Note: the PDK is modified. The flow below ran on IHP SG13G2 with a modified .lib file, in which the cells' delays, pin capacitances and power were randomly rescaled. The results are therefore not those of the original IHP SG13G2. The other PDK files (.lef, .gds, wire RC) are unchanged.

==> src/rtl/cofre_acesso_ctrl_if.sv <==
// cofre_acesso_ctrl_if: keypad comparator, door and lock signals of the vault access controller.
interface cofre_acesso_ctrl_if;
  logic       inicio;
  logic       aceitoID;
  logic       falhaID;
  logic       fecharPorta;
  logic       habilitaEntrada;
  logic       travaAberta;
  logic       bloqueado;
  logic [2:0] tentativasFalhas;
  logic [2:0] estado;
  modport slave (
    input  inicio, aceitoID, falhaID, fecharPorta,
    output habilitaEntrada, travaAberta, bloqueado, tentativasFalhas, estado
  );
  modport master (
    output inicio, aceitoID, falhaID, fecharPorta,
    input  habilitaEntrada, travaAberta, bloqueado, tentativasFalhas, estado
  );
endinterface

==> src/rtl/cofre_acesso_ctrl.sv <==
// cofre_acesso_ctrl: vault access FSM with timed code entry, timed lock release and lockout after repeated failures.
module cofre_acesso_ctrl #(
  parameter int MAX_TENTATIVAS = 3,
  parameter int TEMPO_ENTRADA  = 270000000,
  parameter int TEMPO_ABERTO   = 135000000,
  parameter int TEMPO_BLOQUEIO = 810000000
) (
  input logic clk_27,
  input logic rst_n,
  cofre_acesso_ctrl_if.slave bus
);
  typedef enum logic [2:0] {OCIOSO = 3'd0, ENTRADA = 3'd1, ABERTO = 3'd2, BLOQUEIO = 3'd3} estado_t;
  localparam logic [31:0] FIM_ENTRADA  = 32'(TEMPO_ENTRADA - 1);
  localparam logic [31:0] FIM_ABERTO   = 32'(TEMPO_ABERTO - 1);
  localparam logic [31:0] FIM_BLOQUEIO = 32'(TEMPO_BLOQUEIO - 1);
  localparam logic [2:0]  MAX_T        = 3'(MAX_TENTATIVAS);
  estado_t estadoAtual, proxEstado;
  logic [31:0] timer, limite;
  logic [2:0] tentativas, proxTent;
  logic prevAceito, prevFalha, bordaAceito, bordaFalha;
  logic expirou, aceitou, falhou, ultima;
  logic habilita, trava, bloq;
  assign bordaAceito = bus.aceitoID & ~prevAceito;
  assign bordaFalha  = bus.falhaID & ~prevFalha;
  assign limite  = estadoAtual == ENTRADA ? FIM_ENTRADA : estadoAtual == ABERTO ? FIM_ABERTO : FIM_BLOQUEIO;
  assign expirou = timer == limite;
  // a result edge always wins over a simultaneous timeout
  assign aceitou = bordaAceito & ~bordaFalha;
  assign falhou  = bordaFalha | (~bordaAceito & expirou);
  assign ultima  = tentativas + 3'd1 == MAX_T;
  always_comb begin
    proxEstado = OCIOSO;
    proxTent   = tentativas;
    case (estadoAtual)
      OCIOSO:   proxEstado = bus.inicio ? ENTRADA : OCIOSO;
      ENTRADA: begin
        proxEstado = aceitou ? ABERTO : falhou ? (ultima ? BLOQUEIO : OCIOSO) : ENTRADA;
        proxTent   = aceitou ? 3'd0 : falhou ? tentativas + 3'd1 : tentativas;
      end
      ABERTO:   proxEstado = bus.fecharPorta | expirou ? OCIOSO : ABERTO;
      BLOQUEIO: begin
        proxEstado = expirou ? OCIOSO : BLOQUEIO;
        proxTent   = expirou ? 3'd0 : tentativas;
      end
      default:  proxEstado = OCIOSO;
    endcase
  end
  always_ff @(posedge clk_27 or negedge rst_n) begin
    if (!rst_n) begin
      estadoAtual <= OCIOSO;
      tentativas  <= '0;
      timer       <= '0;
      prevAceito  <= 1'b0;
      prevFalha   <= 1'b0;
      habilita    <= 1'b0;
      trava       <= 1'b0;
      bloq        <= 1'b0;
    end else begin
      estadoAtual <= proxEstado;
      tentativas  <= proxTent;
      timer       <= (proxEstado != estadoAtual || estadoAtual == OCIOSO) ? '0 : timer + 32'd1;
      prevAceito  <= bus.aceitoID;
      prevFalha   <= bus.falhaID;
      habilita    <= proxEstado == ENTRADA;
      trava       <= proxEstado == ABERTO;
      bloq        <= proxEstado == BLOQUEIO;
    end
  end
  assign bus.estado           = estadoAtual;
  assign bus.tentativasFalhas = tentativas;
  assign bus.habilitaEntrada  = habilita;
  assign bus.travaAberta      = trava;
  assign bus.bloqueado        = bloq;
endmodule

==> src/flat_wrapper.sv <==
// flat-port wrapper written by rule: the top's interface ports become plain ports
module cofre_acesso_ctrl_flat 
#(
  parameter int MAX_TENTATIVAS = 3,
  parameter int TEMPO_ENTRADA  = 270000000,
  parameter int TEMPO_ABERTO   = 135000000,
  parameter int TEMPO_BLOQUEIO = 810000000
)
  (clk_27, rst_n, bus_inicio, bus_aceitoID, bus_falhaID, bus_fecharPorta, bus_habilitaEntrada, bus_travaAberta, bus_bloqueado, bus_tentativasFalhas, bus_estado);
  cofre_acesso_ctrl_if bus_i ();
  input logic clk_27;
  input logic rst_n;
  input wire logic [$bits(bus_i.inicio)-1:0] bus_inicio;
  input wire logic [$bits(bus_i.aceitoID)-1:0] bus_aceitoID;
  input wire logic [$bits(bus_i.falhaID)-1:0] bus_falhaID;
  input wire logic [$bits(bus_i.fecharPorta)-1:0] bus_fecharPorta;
  output wire logic [$bits(bus_i.habilitaEntrada)-1:0] bus_habilitaEntrada;
  output wire logic [$bits(bus_i.travaAberta)-1:0] bus_travaAberta;
  output wire logic [$bits(bus_i.bloqueado)-1:0] bus_bloqueado;
  output wire logic [$bits(bus_i.tentativasFalhas)-1:0] bus_tentativasFalhas;
  output wire logic [$bits(bus_i.estado)-1:0] bus_estado;
  assign bus_i.inicio = bus_inicio;
  assign bus_i.aceitoID = bus_aceitoID;
  assign bus_i.falhaID = bus_falhaID;
  assign bus_i.fecharPorta = bus_fecharPorta;
  assign bus_habilitaEntrada = bus_i.habilitaEntrada;
  assign bus_travaAberta = bus_i.travaAberta;
  assign bus_bloqueado = bus_i.bloqueado;
  assign bus_tentativasFalhas = bus_i.tentativasFalhas;
  assign bus_estado = bus_i.estado;
  cofre_acesso_ctrl #(.MAX_TENTATIVAS(MAX_TENTATIVAS), .TEMPO_ENTRADA(TEMPO_ENTRADA), .TEMPO_ABERTO(TEMPO_ABERTO), .TEMPO_BLOQUEIO(TEMPO_BLOQUEIO)) u_core (.clk_27(clk_27), .rst_n(rst_n), .bus(bus_i));
endmodule
==> config.mk <==
export PLATFORM = ihp-sg13g2
export DESIGN_NAME = cofre_acesso_ctrl_flat
export DESIGN_NICKNAME = d
export VERILOG_FILES = /design/src/rtl/cofre_acesso_ctrl_if.sv /design/src/rtl/cofre_acesso_ctrl.sv /design/src/flat_wrapper.sv
export SDC_FILE = /design/constraint.sdc
export NUM_CORES = 1
export LEC_CHECK = 0
export ABC_CLOCK_PERIOD_IN_PS = 2480
export BUFFER_PORTS_ARGS = -buffer_cell sg13g2_buf_2
export CAP_MARGIN = 15
export CORE_AREA = 20 20 111 114
export CTS_CLUSTER_SIZE = 4
export DETAILED_ROUTE_END_ITERATION = 10
export DIE_AREA = 0 0 131 134
export LIB_FILES = /design/modified/sg13g2_stdcell_typ_1p20V_25C.lib
export PLACE_DENSITY_LB_ADDON = 0.05
export SLEW_MARGIN = 15
export SYNTH_ARGS = -nofsm -noshare
export SYNTH_HDL_FRONTEND = slang
export SYNTH_SLANG_ARGS = --single-unit
==> constraint.sdc <==
create_clock -name clk_27 -period 2.48 [get_ports clk_27]
set_input_delay 0.248 -clock clk_27 [delete_from_list [all_inputs] [get_ports clk_27]]
set_output_delay 0.248 -clock clk_27 [all_outputs]
set_load 0.03 [all_outputs]
==> ihp-sg13g2_excerpts/config.mk <==
# From ihp-sg13g2/config.mk (excerpt)
# The design's config.mk overrides what is set with ?=.
export DONT_USE_CELLS += \
sg13g2_lgcp_1 \
sg13g2_sighold \
sg13g2_slgcp_1 \
sg13g2_dfrbp_2
export CORE_MARGIN ?= 17.5
export PLACE_DENSITY ?= 0.65
export MIN_ROUTING_LAYER    ?= Metal2
export MAX_ROUTING_LAYER    ?= Metal5
==> ihp-sg13g2_excerpts/tech.lef <==
# From ihp-sg13g2/lef/sg13g2_tech.lef (excerpt)
LAYER Metal2
  TYPE ROUTING ;
  DIRECTION VERTICAL ;
  PITCH 0.48 ;
  WIDTH 0.20 ;
END Metal2
LAYER Metal3
  TYPE ROUTING ;
  DIRECTION HORIZONTAL ;
  PITCH 0.42 ;
  WIDTH 0.20 ;
END Metal3
LAYER Metal4
  TYPE ROUTING ;
  DIRECTION VERTICAL ;
  PITCH 0.48 ;
  WIDTH 0.20 ;
END Metal4
LAYER Metal5
  TYPE ROUTING ;
  DIRECTION HORIZONTAL ;
  PITCH 0.42 ;
  WIDTH 0.20 ;
END Metal5
# From ihp-sg13g2/lef/sg13g2_stdcell.lef (excerpt)
SITE CoreSite
  CLASS CORE ;
  SIZE 0.48 BY 3.78 ;
END CoreSite
==> ihp-sg13g2_excerpts/setRC.tcl <==
# From ihp-sg13g2/setRC.tcl (excerpt)
# kohm/um and pF/um, for estimates until the routed wires are extracted.
set_layer_rc -layer Metal2 -resistance 2.53519E-03 -capacitance 1.69121E-04
set_layer_rc -layer Metal3 -resistance 1.54329E-03 -capacitance 1.82832E-04
set_layer_rc -layer Metal4 -resistance 6.31424E-04 -capacitance 1.66454E-04
set_layer_rc -layer Metal5 -resistance 6.84051E-04 -capacitance 8.57431E-05
set_wire_rc -signal -resistance 2.07259E-03 -capacitance 1.73072E-04
set_wire_rc -clock -resistance 2.48603E-03 -capacitance 1.44812E-04
==> ihp-sg13g2_excerpts/modified/cells.lib <==
/* Modified .lib (not the original IHP SG13G2 values) */
/* An excerpt, not the whole library; the values are the modified ones that the flow read. Cells:
   for some kinds of gate, the type with the most instances after synthesis (run 1). It also covers
   part of the worst setup path after layout (run 1). Some of that path's arcs have their delay
   table, with only the index points near the path's slews and loads. The other tables are samples,
   cut to their first index points. Other cells, attributes and tables are omitted. */
/* /design/modified/sg13g2_stdcell_typ_1p20V_25C.lib (modified) */
library (sg13g2_stdcell_typ_1p20V_25C) {
  delay_model : table_lookup;
  capacitive_load_unit (1,pf);
  leakage_power_unit : "1pW";
  time_unit : "1ns";
  voltage_unit : "1V";
  input_threshold_pct_fall : 50;
  input_threshold_pct_rise : 50;
  nom_voltage : 1.2;
  output_threshold_pct_fall : 50;
  output_threshold_pct_rise : 50;
  slew_lower_threshold_pct_fall : 20;
  slew_lower_threshold_pct_rise : 20;
  slew_upper_threshold_pct_fall : 80;
  slew_upper_threshold_pct_rise : 80;
  power_lut_template (POWER_7x7ds1) {
    variable_1 : input_transition_time;
    variable_2 : total_output_net_capacitance;
  }
  lu_table_template (TIMING_DELAY_7x7ds1) {
    variable_1 : input_net_transition;
    variable_2 : total_output_net_capacitance;
  }
  power_lut_template (passive_POWER_7x1ds1) {
    variable_1 : input_transition_time;
  }
  cell (sg13g2_a21oi_1) {
    area : 9.072;
    cell_leakage_power : 198.045;
    pin (Y) {
      direction : "output";
      function : "!((A1*A2)+B1)";
      timing () {
        related_pin : "A1";
        timing_sense : negative_unate;
        timing_type : combinational;
        cell_rise (TIMING_DELAY_7x7ds1) {
          index_1 ("0.0186, 0.0966, 0.174");
          index_2 ("0.001, 0.0234, 0.039");
          values ( \
            "0.0576995, 0.219805, 0.330545", \
            "0.0893568, 0.259729, 0.370991", \
            "0.106686, 0.293296, 0.405974" \
          );
        }
      }
    }
    pin (A1) {
      direction : "input";
      capacitance : 0.00346601;
    }
    pin (A2) {
      direction : "input";
      capacitance : 0.00350691;
    }
    pin (B1) {
      direction : "input";
      capacitance : 0.00331003;
    }
  }
  cell (sg13g2_and2_1) {
    area : 9.072;
    cell_leakage_power : 238.065;
    pin (X) {
      direction : "output";
      function : "(A*B)";
      timing () {
        related_pin : "A";
        timing_sense : positive_unate;
        timing_type : combinational;
        cell_rise (TIMING_DELAY_7x7ds1) {
          index_1 ("0.0186, 0.0966");
          index_2 ("0.001, 0.0234, 0.039");
          values ( \
            "0.079557, 0.162098, 0.214542", \
            "0.118185, 0.201894, 0.254246" \
          );
        }
      }
    }
    pin (A) {
      direction : "input";
      capacitance : 0.00302565;
    }
    pin (B) {
      direction : "input";
      capacitance : 0.00301798;
    }
  }
  cell (sg13g2_buf_1) {
    area : 7.2576;
    pin (X) {
      direction : "output";
      function : "A";
      timing () {
        related_pin : "A";
        timing_sense : positive_unate;
        timing_type : combinational;
        cell_rise (TIMING_DELAY_7x7ds1) {
          index_1 ("0.174, 0.3294");
          index_2 ("0.0234, 0.039, 0.0648");
          values ( \
            "0.16224, 0.203626, 0.271965", \
            "0.192569, 0.233877, 0.301907" \
          );
        }
      }
    }
    pin (A) {
      direction : "input";
      capacitance : 0.00305558;
    }
  }
  cell (sg13g2_buf_2) {
    area : 9.072;
    cell_leakage_power : 343.12;
    pin (X) {
      direction : "output";
      function : "A";
    }
    pin (A) {
      direction : "input";
      capacitance : 0.003536;
    }
  }
  cell (sg13g2_dfrbpq_1) {
    area : 48.9888;
    cell_leakage_power : 1143.56;
    pin (Q) {
      direction : "output";
      function : "IQ";
      timing () {
        related_pin : "CLK";
        timing_sense : non_unate;
        timing_type : rising_edge;
        cell_rise (TIMING_DELAY_7x7ds1) {
          index_1 ("0.0186, 0.0966");
          index_2 ("0.001, 0.0234");
          values ( \
            "0.161001, 0.228203", \
            "0.199699, 0.267493" \
          );
        }
      }
    }
    pin (CLK) {
      direction : "input";
      capacitance : 0.00307434;
      internal_power () {
        rise_power (passive_POWER_7x1ds1) {
          index_1 ("0.0186, 0.0966");
          values ( \
            "0.0123724, 0.0119398" \
          );
        }
      }
    }
    pin (D) {
      direction : "input";
      capacitance : 0.00157578;
    }
    pin (RESET_B) {
      direction : "input";
      capacitance : 0.00564619;
    }
    ff (IQ,IQN) {
      clear : "RESET_B'";
      clocked_on : "CLK";
      next_state : "D";
    }
  }
  cell (sg13g2_inv_1) {
    area : 5.4432;
    cell_leakage_power : 118.446;
    pin (Y) {
      direction : "output";
      function : "!(A)";
      timing () {
        related_pin : "A";
        timing_sense : negative_unate;
        timing_type : combinational;
        cell_rise (TIMING_DELAY_7x7ds1) {
          index_1 ("0.0186, 0.0966, 0.174");
          index_2 ("0.001, 0.0234");
          values ( \
            "0.0180969, 0.0747093", \
            "0.0350534, 0.112094", \
            "0.0435242, 0.141706" \
          );
        }
      }
    }
    pin (A) {
      direction : "input";
      capacitance : 0.00392841;
    }
  }
  cell (sg13g2_mux2_1) {
    area : 18.144;
    cell_leakage_power : 391.679;
    pin (X) {
      direction : "output";
      function : "(!S*A0)+(S*A1)";
      timing () {
        related_pin : "A0";
        timing_sense : positive_unate;
        timing_type : combinational;
        cell_rise (TIMING_DELAY_7x7ds1) {
          index_1 ("0.0186, 0.0966, 0.174");
          index_2 ("0.001, 0.0234");
          values ( \
            "0.101869, 0.192928", \
            "0.147661, 0.239148", \
            "0.178822, 0.271461" \
          );
        }
      }
    }
    pin (A0) {
      direction : "input";
      capacitance : 0.00389277;
    }
    pin (A1) {
      direction : "input";
      capacitance : 0.00403845;
    }
    pin (S) {
      direction : "input";
      capacitance : 0.00707043;
    }
  }
  cell (sg13g2_nand2_1) {
    area : 7.2576;
    cell_leakage_power : 124.306;
    pin (Y) {
      direction : "output";
      function : "!(A*B)";
      timing () {
        related_pin : "A";
        timing_sense : negative_unate;
        timing_type : combinational;
        cell_rise (TIMING_DELAY_7x7ds1) {
          index_1 ("0.0966, 0.174, 0.3294");
          index_2 ("0.0234, 0.039, 0.0648, 0.108");
          values ( \
            "0.113971, 0.153376, 0.216572, 0.321614", \
            "0.143711, 0.187822, 0.253412, 0.358951", \
            "0.189803, 0.245183, 0.321561, 0.434081" \
          );
        }
      }
    }
    pin (A) {
      direction : "input";
      capacitance : 0.00323224;
    }
    pin (B) {
      direction : "input";
      capacitance : 0.00333549;
    }
  }
  cell (sg13g2_nor2_1) {
    area : 7.2576;
    cell_leakage_power : 142.628;
    pin (Y) {
      direction : "output";
      function : "!(A+B)";
      timing () {
        related_pin : "A";
        timing_sense : negative_unate;
        timing_type : combinational;
        cell_fall (TIMING_DELAY_7x7ds1) {
          index_1 ("0.0966, 0.174");
          index_2 ("0.001, 0.0234");
          values ( \
            "0.0612097, 0.146664", \
            "0.0791504, 0.188788" \
          );
        }
      }
      internal_power () {
        related_pin : "B";
        rise_power (POWER_7x7ds1) {
          index_1 ("0.0186, 0.0966");
          index_2 ("0.001, 0.0234, 0.039");
          values ( \
            "0.00313466, 0.00372097, 0.00372449", \
            "0.0030176, 0.00336552, 0.00341536" \
          );
        }
      }
    }
    pin (A) {
      direction : "input";
      capacitance : 0.00316231;
    }
    pin (B) {
      direction : "input";
      capacitance : 0.00303582;
    }
  }
  cell (sg13g2_o21ai_1) {
    area : 9.072;
    cell_leakage_power : 262.145;
    pin (Y) {
      direction : "output";
      function : "!((A1+A2)*B1)";
      timing () {
        related_pin : "A1";
        timing_sense : negative_unate;
        timing_type : combinational;
        cell_rise (TIMING_DELAY_7x7ds1) {
          index_1 ("0.0186, 0.0966");
          index_2 ("0.001, 0.0234, 0.039");
          values ( \
            "0.0761993, 0.254935, 0.377322", \
            "0.108697, 0.291876, 0.414586" \
          );
        }
      }
    }
    pin (A1) {
      direction : "input";
      capacitance : 0.00411329;
    }
    pin (A2) {
      direction : "input";
      capacitance : 0.00407553;
    }
    pin (B1) {
      direction : "input";
      capacitance : 0.00391575;
    }
  }
  cell (sg13g2_or4_1) {
    area : 14.5152;
    cell_leakage_power : 143.966;
    pin (X) {
      direction : "output";
      function : "(A+B+C+D)";
      timing () {
        related_pin : "D";
        timing_sense : positive_unate;
        timing_type : combinational;
        cell_fall (TIMING_DELAY_7x7ds1) {
          index_1 ("0.0966, 0.174, 0.3294");
          index_2 ("0.001, 0.0234");
          values ( \
            "0.233206, 0.355113", \
            "0.266767, 0.389232", \
            "0.320274, 0.44494" \
          );
        }
      }
    }
    pin (A) {
      direction : "input";
      capacitance : 0.00245846;
    }
    pin (B) {
      direction : "input";
      capacitance : 0.00237229;
    }
    pin (C) {
      direction : "input";
      capacitance : 0.00234117;
    }
    pin (D) {
      direction : "input";
      capacitance : 0.00226318;
    }
  }
  cell (sg13g2_tielo) {
    area : 7.2576;
    cell_leakage_power : 95.4492;
    pin (L_LO) {
      direction : "output";
      function : "0";
    }
  }
  cell (sg13g2_xnor2_1) {
    area : 14.5152;
    cell_leakage_power : 391.482;
    pin (Y) {
      direction : "output";
      function : "!(A^B)";
      timing () {
        related_pin : "A";
        timing_sense : non_unate;
        timing_type : combinational;
        cell_rise (TIMING_DELAY_7x7ds1) {
          index_1 ("0.0186, 0.0966, 0.174");
          index_2 ("0.001, 0.0234, 0.039");
          values ( \
            "0.0821381, 0.281487, 0.417284", \
            "0.123726, 0.33006, 0.466407", \
            "0.149561, 0.372014, 0.509539" \
          );
        }
      }
      internal_power () {
        related_pin : "B";
        rise_power (POWER_7x7ds1) {
          index_1 ("0.0186, 0.0966");
          index_2 ("0.001, 0.0234");
          values ( \
            "0.011057, 0.011011", \
            "0.0105883, 0.0108074" \
          );
        }
      }
    }
    pin (A) {
      direction : "input";
      capacitance : 0.00567801;
    }
    pin (B) {
      direction : "input";
      capacitance : 0.00513919;
    }
  }
}
The following results are with the modified .lib, not the original.
# Use of the excerpt's cells after synthesis (run 1)
# synth_cells_by_type
lib_cell	n	area_um2
dfrbpq_1	42	2057.5
nor2_1	39	283.0
xnor2_1	15	217.7
nand2_1	15	108.9
a21oi_1	9	81.6
inv_1	9	49.0
and2_1	8	72.6
o21ai_1	8	72.6
buf_2	4	36.3
mux2_1	2	36.3
or4_1	2	29.0
buf_1	2	14.5
tielo	1	7.3
other types (17)	79	899.8
all cells	235	3966.2

# Cell delays on the worst setup path of the routed design (run 1)
# Loads are pin plus wire capacitance. Wire resistance can move a delay away from a plain table lookup.
# layout_path_start
kind	reg-to-reg
launch_clock_arrival_ns	0.2227
# layout_path_arcs
lib_cell	arc	edge_in_out	input_wire_delay_ns	input_transition_ns	load_pF	arc_delay_ns
dfrbpq_1	CLK->Q	rise->rise	0.0000	0.0428	0.0216	0.2348
nand3_1	A->Y	rise->fall	0.0003	0.0976	0.0165	0.1513
or4_1	D->X	fall->fall	0.0002	0.1418	0.0065	0.2826
nor4_2	C->Y	fall->rise	0.0000	0.0731	0.0194	0.2605
nand4_1	D->Y	rise->fall	0.0002	0.2570	0.0238	0.2977
nand2_1	A->Y	fall->rise	0.0001	0.2574	0.0392	0.2189
buf_1	A->X	rise->rise	0.0007	0.1765	0.0355	0.1944
nor2_1	A->Y	rise->fall	0.0009	0.1431	0.0028	0.0799
# layout_path_end
arrival_ns	1.9454
t_required_ns	2.5795
path_slack_ns	0.6340

The following results are with the modified .lib, not the original.
==> out/qor.txt, run 1 <==
gr ovfl total = 0
DRC violations left = 0
P_leak = 440.4 nW
Final period util = 74.43%
P&R area growth vs syn = 8.829%
post-synth top area cell = dfrbpq_1
Die Y = 134 um
WHS Path Cells = 1
final setup vio count = 0
number of distinct library cells after synthesis = 30
commonest non-fill, non-tap cell in the layout = dfrbpq_1
Hold Slack = 0.1130 ns
total CTS buffers = 9
Setup TNS Final = 0 ns
Max-slew headroom = 84.01%
final core utilization = 52.45%
Yosys reg bits = 42
Overall Global Routing Usage = 5.268%
Sw Share = 24.88%
CP max FO = 8
Worst Path Arrival = 1.95 ns
# diodes = 0
TAP cells = 0
Post-Syn Nets = 241
total of max-cap violations = 0
fmax = 541.7 MHz
1st-iter DRT viols = 84
ys flop type = dfrbpq_1
DR WL/cell = 23.06 um
RSZ-0062 raised after global routing = no
first-pass GRT wire length = 10270 um
Post-CTS Resized = 0
pwr dens = 444.1 mW/mm^2
setup ws final = 0.6341 ns
Post-Route WL = 6272 um
Seq pwr share = 61.9%
starting density of the core = 48.19%
CTS root buf = buf_4
Post-Syn Instances = 235
VDD IR max = 0.003370 V
combinational share of power = 21.9%
reg2reg start = u_core.timer[9]$_DFF_PN0_
Syn Area/Cell = 16.88 um^2
Final Hold Viols = 0
Pint = 1.440 mW
pre-CTS WS = 0.6360 ns
vias in the first global route = 1689
die footprint = 0.01755 mm^2
post-DR vias/cell = 5.996
hpwl dp = 4716 um
WP data required = 2.58 ns
RR Endpoint = u_core.timer[1]$_DFF_PN0_
largest net degree at the start of global routing = 9
Top Ports = 15
top cells by area, synth = dfrbpq_1 52%, nor2_1 7.1%, xnor2_1 5.5%, xor2_1 5.5%, nand3_1 3.0%
fin nets = 274
PortBufs = 13
vias = 1631
Sink Count = 42
setup slack, reg-to-reg = 0.63 ns
Crit Path Category = reg2reg
initial antenna violation count = 0
Die Wd = 131 um
synthesized area = 0.003966 mm^2
fraction of layout cells with a size suffix above 1 = 9.191%
sequential area share after synthesis = 51.88%
Worst-path clk slew = 0.05 ns
outcome = completed
maximum buffer depth of the clock tree = 2
Setup crit end kind = flop
Worst Tran Pin Value = 0.4010 ns
# Post-CTS Setup Buffers = 0
site row count = 24
top cell type's share of synthesized area = 51.88%
router iterations before antenna repair = 4
Skew-Pair Late Insertion Delay = 0.23 ns
Clk network pwr share = 16.2%
Net Switching = 0.4770 mW
most frequent cells in the layout = 42 x dfrbpq_1, 39 x nor2_1, 21 x buf_1
Tightest Hold Check Type = in2reg
R2R depth = 7
H-tree depth = 3
Core Area = 0.008230 mm^2
gp weighted congestion = 0.4757
hold path start = bus_falhaID
Slew Limit Fails = 0
Setup Skew = 0.006077 ns
remaining antenna violation count = 0
hold endpoint = u_core.prevFalha$_DFF_PN0_
total power draw = 1.917 mW
hold buffers post-CTS = 0
max-fanout violation count = 0
CP Launch Type = flop
Ys Warns = 1
CTS tree = built
Final min period = 1.846 ns
flip-flops by register name, summed over array words and instances (netlist names):
register                     cells
u_core.bus.bloqueado             1
u_core.bus.estado                2
u_core.bus.habilitaEntrada       1
u_core.bus.tentativasFalhas      3
u_core.bus.travaAberta           1
u_core.prevAceito                1
u_core.prevFalha                 1
u_core.timer                    32
Yosys cell counts, types with 2 or more instances:
master,count
buf_1,2
nand2b_1,10
and3_1,3
xor2_1,15
nor2_1,39
nand2_1,15
buf_2,4
o21ai_1,8
nand4_1,7
inv_1,9
and2_1,8
and4_1,3
mux2_1,2
nor3_1,6
nor4_2,2
a21oi_1,9
dfrbpq_1,42
nor4_1,4
or4_1,2
xnor2_1,15
nor2b_1,6
nand3_1,13
a22oi_1,3
nand3b_1,2
final cells by class:
type / count / area (um^2)
Sequential cell: 42 / 2058
Fill cell: 485 / 3914
Inverter: 9 / 48.99
Tie cell: 1 / 7.258
Clock buffer: 15 / 174.2
Timing Repair Buffer: 28 / 226.8
Multi-Input combinational cell: 177 / 1802
critical path, cell delays in order, from the launching register on:
cell and delay [ns]:
dfrbpq_1 0.23, nand3_1 0.15, or4_1 0.28, nor4_2 0.26
nand4_1 0.30, nand2_1 0.22, buf_1 0.19, nor2_1 0.08
worst max path at each step:
| stage | startpoint | end | slack, ns | cells past startpoint |
|---|---|---|---|---|
| floorplan | u_core.bus.estado[1]$_DFF_PN0_ | u_core.bus.habilitaEntrada$_DFF_PN0_ | 0.85 | 6 |
| global placement | u_core.timer[9]$_DFF_PN0_ | u_core.bus.habilitaEntrada$_DFF_PN0_ | 0.73 | 6 |
| detailed placement | u_core.timer[9]$_DFF_PN0_ | u_core.timer[1]$_DFF_PN0_ | 0.64 | 7 |
| CTS | u_core.timer[9]$_DFF_PN0_ | u_core.timer[1]$_DFF_PN0_ | 0.62 | 7 |
| global route | u_core.timer[9]$_DFF_PN0_ | u_core.timer[3]$_DFF_PN0_ | 0.48 | 7 |
| finish | u_core.timer[9]$_DFF_PN0_ | u_core.timer[1]$_DFF_PN0_ | 0.63 | 7 |
cells by family (layout without fill, tap and decap cells):
| family | after synthesis | in the layout | share of synthesized area (%) |
|---|---|---|---|
| buf+inv | 15 | 52 | 2.516 |
| compound gates | 22 | 22 | 5.395 |
| other cells | 1 | 1 | 0.1830 |
| mux | 2 | 2 | 0.9149 |
| simple gates | 123 | 123 | 28.13 |
| xor+xnor | 30 | 30 | 10.98 |
| flops | 42 | 42 | 51.88 |
through the flow:
stage	area [um^2]	std cells
finish	4316	272
global route	4316	272
CTS	4316	272
detailed placement	4142	257
global placement	4142	257
floorplan	3966	235
routing by layer:
metal | wire length, um | vias up | track usage [%]
Metal1 | - | 894 | -
Metal3 | 2826 | 20 | 8.408
Metal2 | 3344 | 717 | 13.35
Metal4 | 100 | 0 | 0
Metal5 | 0 | - | 0
power groups by stage:
| stage | sequential [mW] | combinational [mW] | clock (mW) |
|---|---|---|---|
| floorplan | 1.25 | 0.243 | 0 |
| global placement | 1.20 | 0.421 | 0 |
| detailed placement | 1.20 | 0.419 | 0 |
| CTS | 1.19 | 0.423 | 0.321 |
| global route | 1.19 | 0.461 | 0.349 |
| finish | 1.19 | 0.419 | 0.311 |
Power figures use the tool's default switching activity.
==> run 2, diff against run 1 <==
Settings changed: ABC_CLOCK_PERIOD_IN_PS 2480 to 1800.
Clock period 2.48 ns to 1.8 ns, I/O delays scaled along.
The following results are with the modified .lib, not the original.
==> run 2 against run 1 <==
Net effect: clock skew is 0.0013 ns lower; worst setup slack worse by 0.49 ns; worst hold slack worse by 0.064 ns; utilization is 0.31 points higher; critical path depth stayed put; die area stayed put; clock power is 36% higher; critical path type unchanged; non-clock buffer count is 3 higher; register-to-register slack worse by 0.49 ns.
==> out/qor.txt, run 2 (synthesis gave the netlist of run 1 again) <==
maximum buffer depth of the clock tree = 2 (unchanged)
Slew Limit Fails = 0 (unchanged)
PortBufs = 13 (unchanged)
total CTS buffers = 9 (unchanged)
H-tree depth = 3 (unchanged)
outcome = completed (unchanged)
Setup Skew = 0.004744 ns (was 0.006077 ns)
crit-path max cell delay = 0.30 ns (about the same)
R2R depth = 7 (unchanged)
most frequent cells in the layout = 42 x dfrbpq_1, 39 x nor2_1, 22 x buf_1 (was 42 x dfrbpq_1, 39 x nor2_1, 21 x buf_1)
gr ovfl total = 0 (unchanged)
Worst Tran Pin Value = 0.2824 ns (was 0.4010 ns)
CP delay by family, top = simple AND/OR/NAND/NOR gates (unchanged)
site row count = 24 (unchanged)
vias in the first global route = 1747 (was 1689)
VDD IR max = 0.003603 V (was 0.003370 V)
hpwl dp = 4585 um (was 4716 um)
Worst Path Buf+Inv = 1 (unchanged)
Die Wd = 131 um (unchanged)
Worst-path clk slew = 0.04 ns (was 0.05 ns)
hold endpoint = u_core.prevFalha$_DFF_PN0_ (unchanged)
reg2reg start = u_core.timer[23]$_DFF_PN0_ (was u_core.timer[9]$_DFF_PN0_)
number of fill cells = 483 (was 485)
WP data required = 1.90 ns (was 2.58 ns)
remaining antenna violation count = 0 (unchanged)
Post-Route WL = 6038 um (was 6272 um)
Setup TNS Final = 0 ns (unchanged)
fraction of layout cells with a size suffix above 1 = 9.818% (was 9.191%)
footprint of the multi-input gates = 0.001802 mm^2 (unchanged)
max-fanout violation count = 0 (unchanged)
CTS tree = built (unchanged)
P&R area growth vs syn = 9.469% (was 8.829%)
Top Ports = 15 (unchanged)
Routed Metal4 length = 27 um (was 100 um)
total of max-cap violations = 0 (unchanged)
Worst Path Arrival = 1.76 ns (was 1.95 ns)
Max-slew headroom = 88.74% (was 84.01%)
routed length on Metal2 = 3296 um (was 3344 um)
post-DR vias/cell = 5.927 (was 5.996)
Setup crit end kind = flop (unchanged)
hold path start = bus_falhaID (unchanged)
number of instances in the placed design = 259 (was 257)
Critical Path Start = u_core.timer[23]$_DFF_PN0_ (was u_core.timer[9]$_DFF_PN0_)
Crit Path Category = reg2reg (unchanged)
router iterations before antenna repair = 4 (unchanged)
Core Area = 0.008230 mm^2 (unchanged)
1st-iter DRT viols = 64 (was 84)
pwr dens = 606.0 mW/mm^2 (was 444.1 mW/mm^2)
P_leak = 436.7 nW (was 440.4 nW)
Final period util = 91.80% (was 74.43%)
Die Y = 134 um (unchanged)
Largest register FFs = 32 (unchanged)
commonest non-fill, non-tap cell in the layout = dfrbpq_1 (unchanged)
gp weighted congestion = 0.4720 (was 0.4757)
Final min period = 1.652 ns (was 1.846 ns)
die footprint = 0.01755 mm^2 (unchanged)
DRC violations left = 0 (unchanged)
CP Launch Type = flop (unchanged)
Metal3 wire length = 2714 um (was 2826 um)
RR Endpoint = u_core.bus.bloqueado$_DFF_PN0_ (was u_core.timer[1]$_DFF_PN0_)
first-pass GRT wire length = 10410 um (was 10270 um)
Final Hold Viols = 0 (unchanged)
final setup vio count = 0 (unchanged)
Reg with most FFs = u_core.timer (unchanged)
Overall Global Routing Usage = 5.250% (was 5.268%)
largest net degree at the start of global routing = 9 (unchanged)
Finished Layout Cells = 275 (was 272)
RSZ-0062 raised after global routing = no (unchanged)
Slowest-stage cell, CP = nor4_1 (was nand4_1)
hold buffers post-CTS = 0 (unchanged)
Sink Count = 42 (unchanged)
FF+latch area = 0.002058 mm^2 (unchanged)
TAP cells = 0 (unchanged)
fin nets = 277 (was 274)
WHS Path Cells = 1 (unchanged)
# diodes = 0 (unchanged)
CP Cell Sequence = nor4_1, nand2_1, nor4_2, nand4_1, a221oi_1, buf_1, nor2_1 (was nand3_1, or4_1, nor4_2, nand4_1, nand2_1, buf_1, nor2_1)
DR WL/cell = 21.96 um (was 23.06 um)
CTS root buf = buf_4 (unchanged)
setup slack, reg-to-reg = 0.15 ns (was 0.63 ns)
initial antenna violation count = 0 (unchanged)
fmax = 605.2 MHz (was 541.7 MHz)
CP max FO = 5 (was 8)
vias = 1630 (was 1631)
Skew-Pair Late Insertion Delay = 0.23 ns (about the same)
starting density of the core = 48.19% (unchanged)
Tightest Hold Check Type = in2reg (unchanged)
[run 2: report_power, final]
part	total, mW	internal [mW]	switching, mW
Combinational	0.575	0.225	0.350
Sequential	1.63	1.57	0.0687
Clock	0.422	0.195	0.227
Total	2.63	1.98	0.647
[run 2: how the worst max path moves through the flow]
stage               slack, ns                                   end  cells past startpoint
floorplan                0.17  u_core.bus.habilitaEntrada$_DFF_PN0_                      6
global placement         0.19            u_core.timer[24]$_DFF_PN0_                      7
detailed placement       0.13            u_core.timer[10]$_DFF_PN0_                      7
CTS                      0.12            u_core.timer[10]$_DFF_PN0_                      7
global route            0.007             u_core.timer[8]$_DFF_PN0_                      7
finish                   0.15        u_core.bus.bloqueado$_DFF_PN0_                      7
[run 2: area by class of cell]
cell class / count / area share [%]
clock buffers: 15 / 4.012
multi-input cells: 177 / 41.50
tie cells: 1 / 0.1672
repair buffers: 31 / 5.809
flip-flops and latches: 42 / 47.39
inverters: 9 / 1.128
[run 2: repair_timing]
item                                    CTS  global route
resized for setup                         0             2
endpoints found under the setup margin    0            31
setup buffers                             0             1
[run 2: routing by layer]
metal   track usage (%)  part of all wire, %  up-vias
Metal5                0                    0        -
Metal4                0                 0.45        0
Metal3            8.548                   45        8
Metal2            13.07                   55      720
Metal1                -                    -      902
[run 2: stage by stage]
step           worst slack, ns  total power, mW  hold slack [ns]  cell area [um^2]  util (%)
6_report                0.1476            2.631          0.04952              4342     52.76
5_1_grt               0.006884            2.759          0.02927              4342     52.76
4_1_cts                 0.1198            2.654          0.03554              4331     52.62
3_5_place_dp            0.1313            2.227           0.2850              4157     50.51
3_3_place_gp            0.1924            2.230           0.2828              4157     50.51
2_1_floorplan           0.1668            2.052           0.2132              3966         -
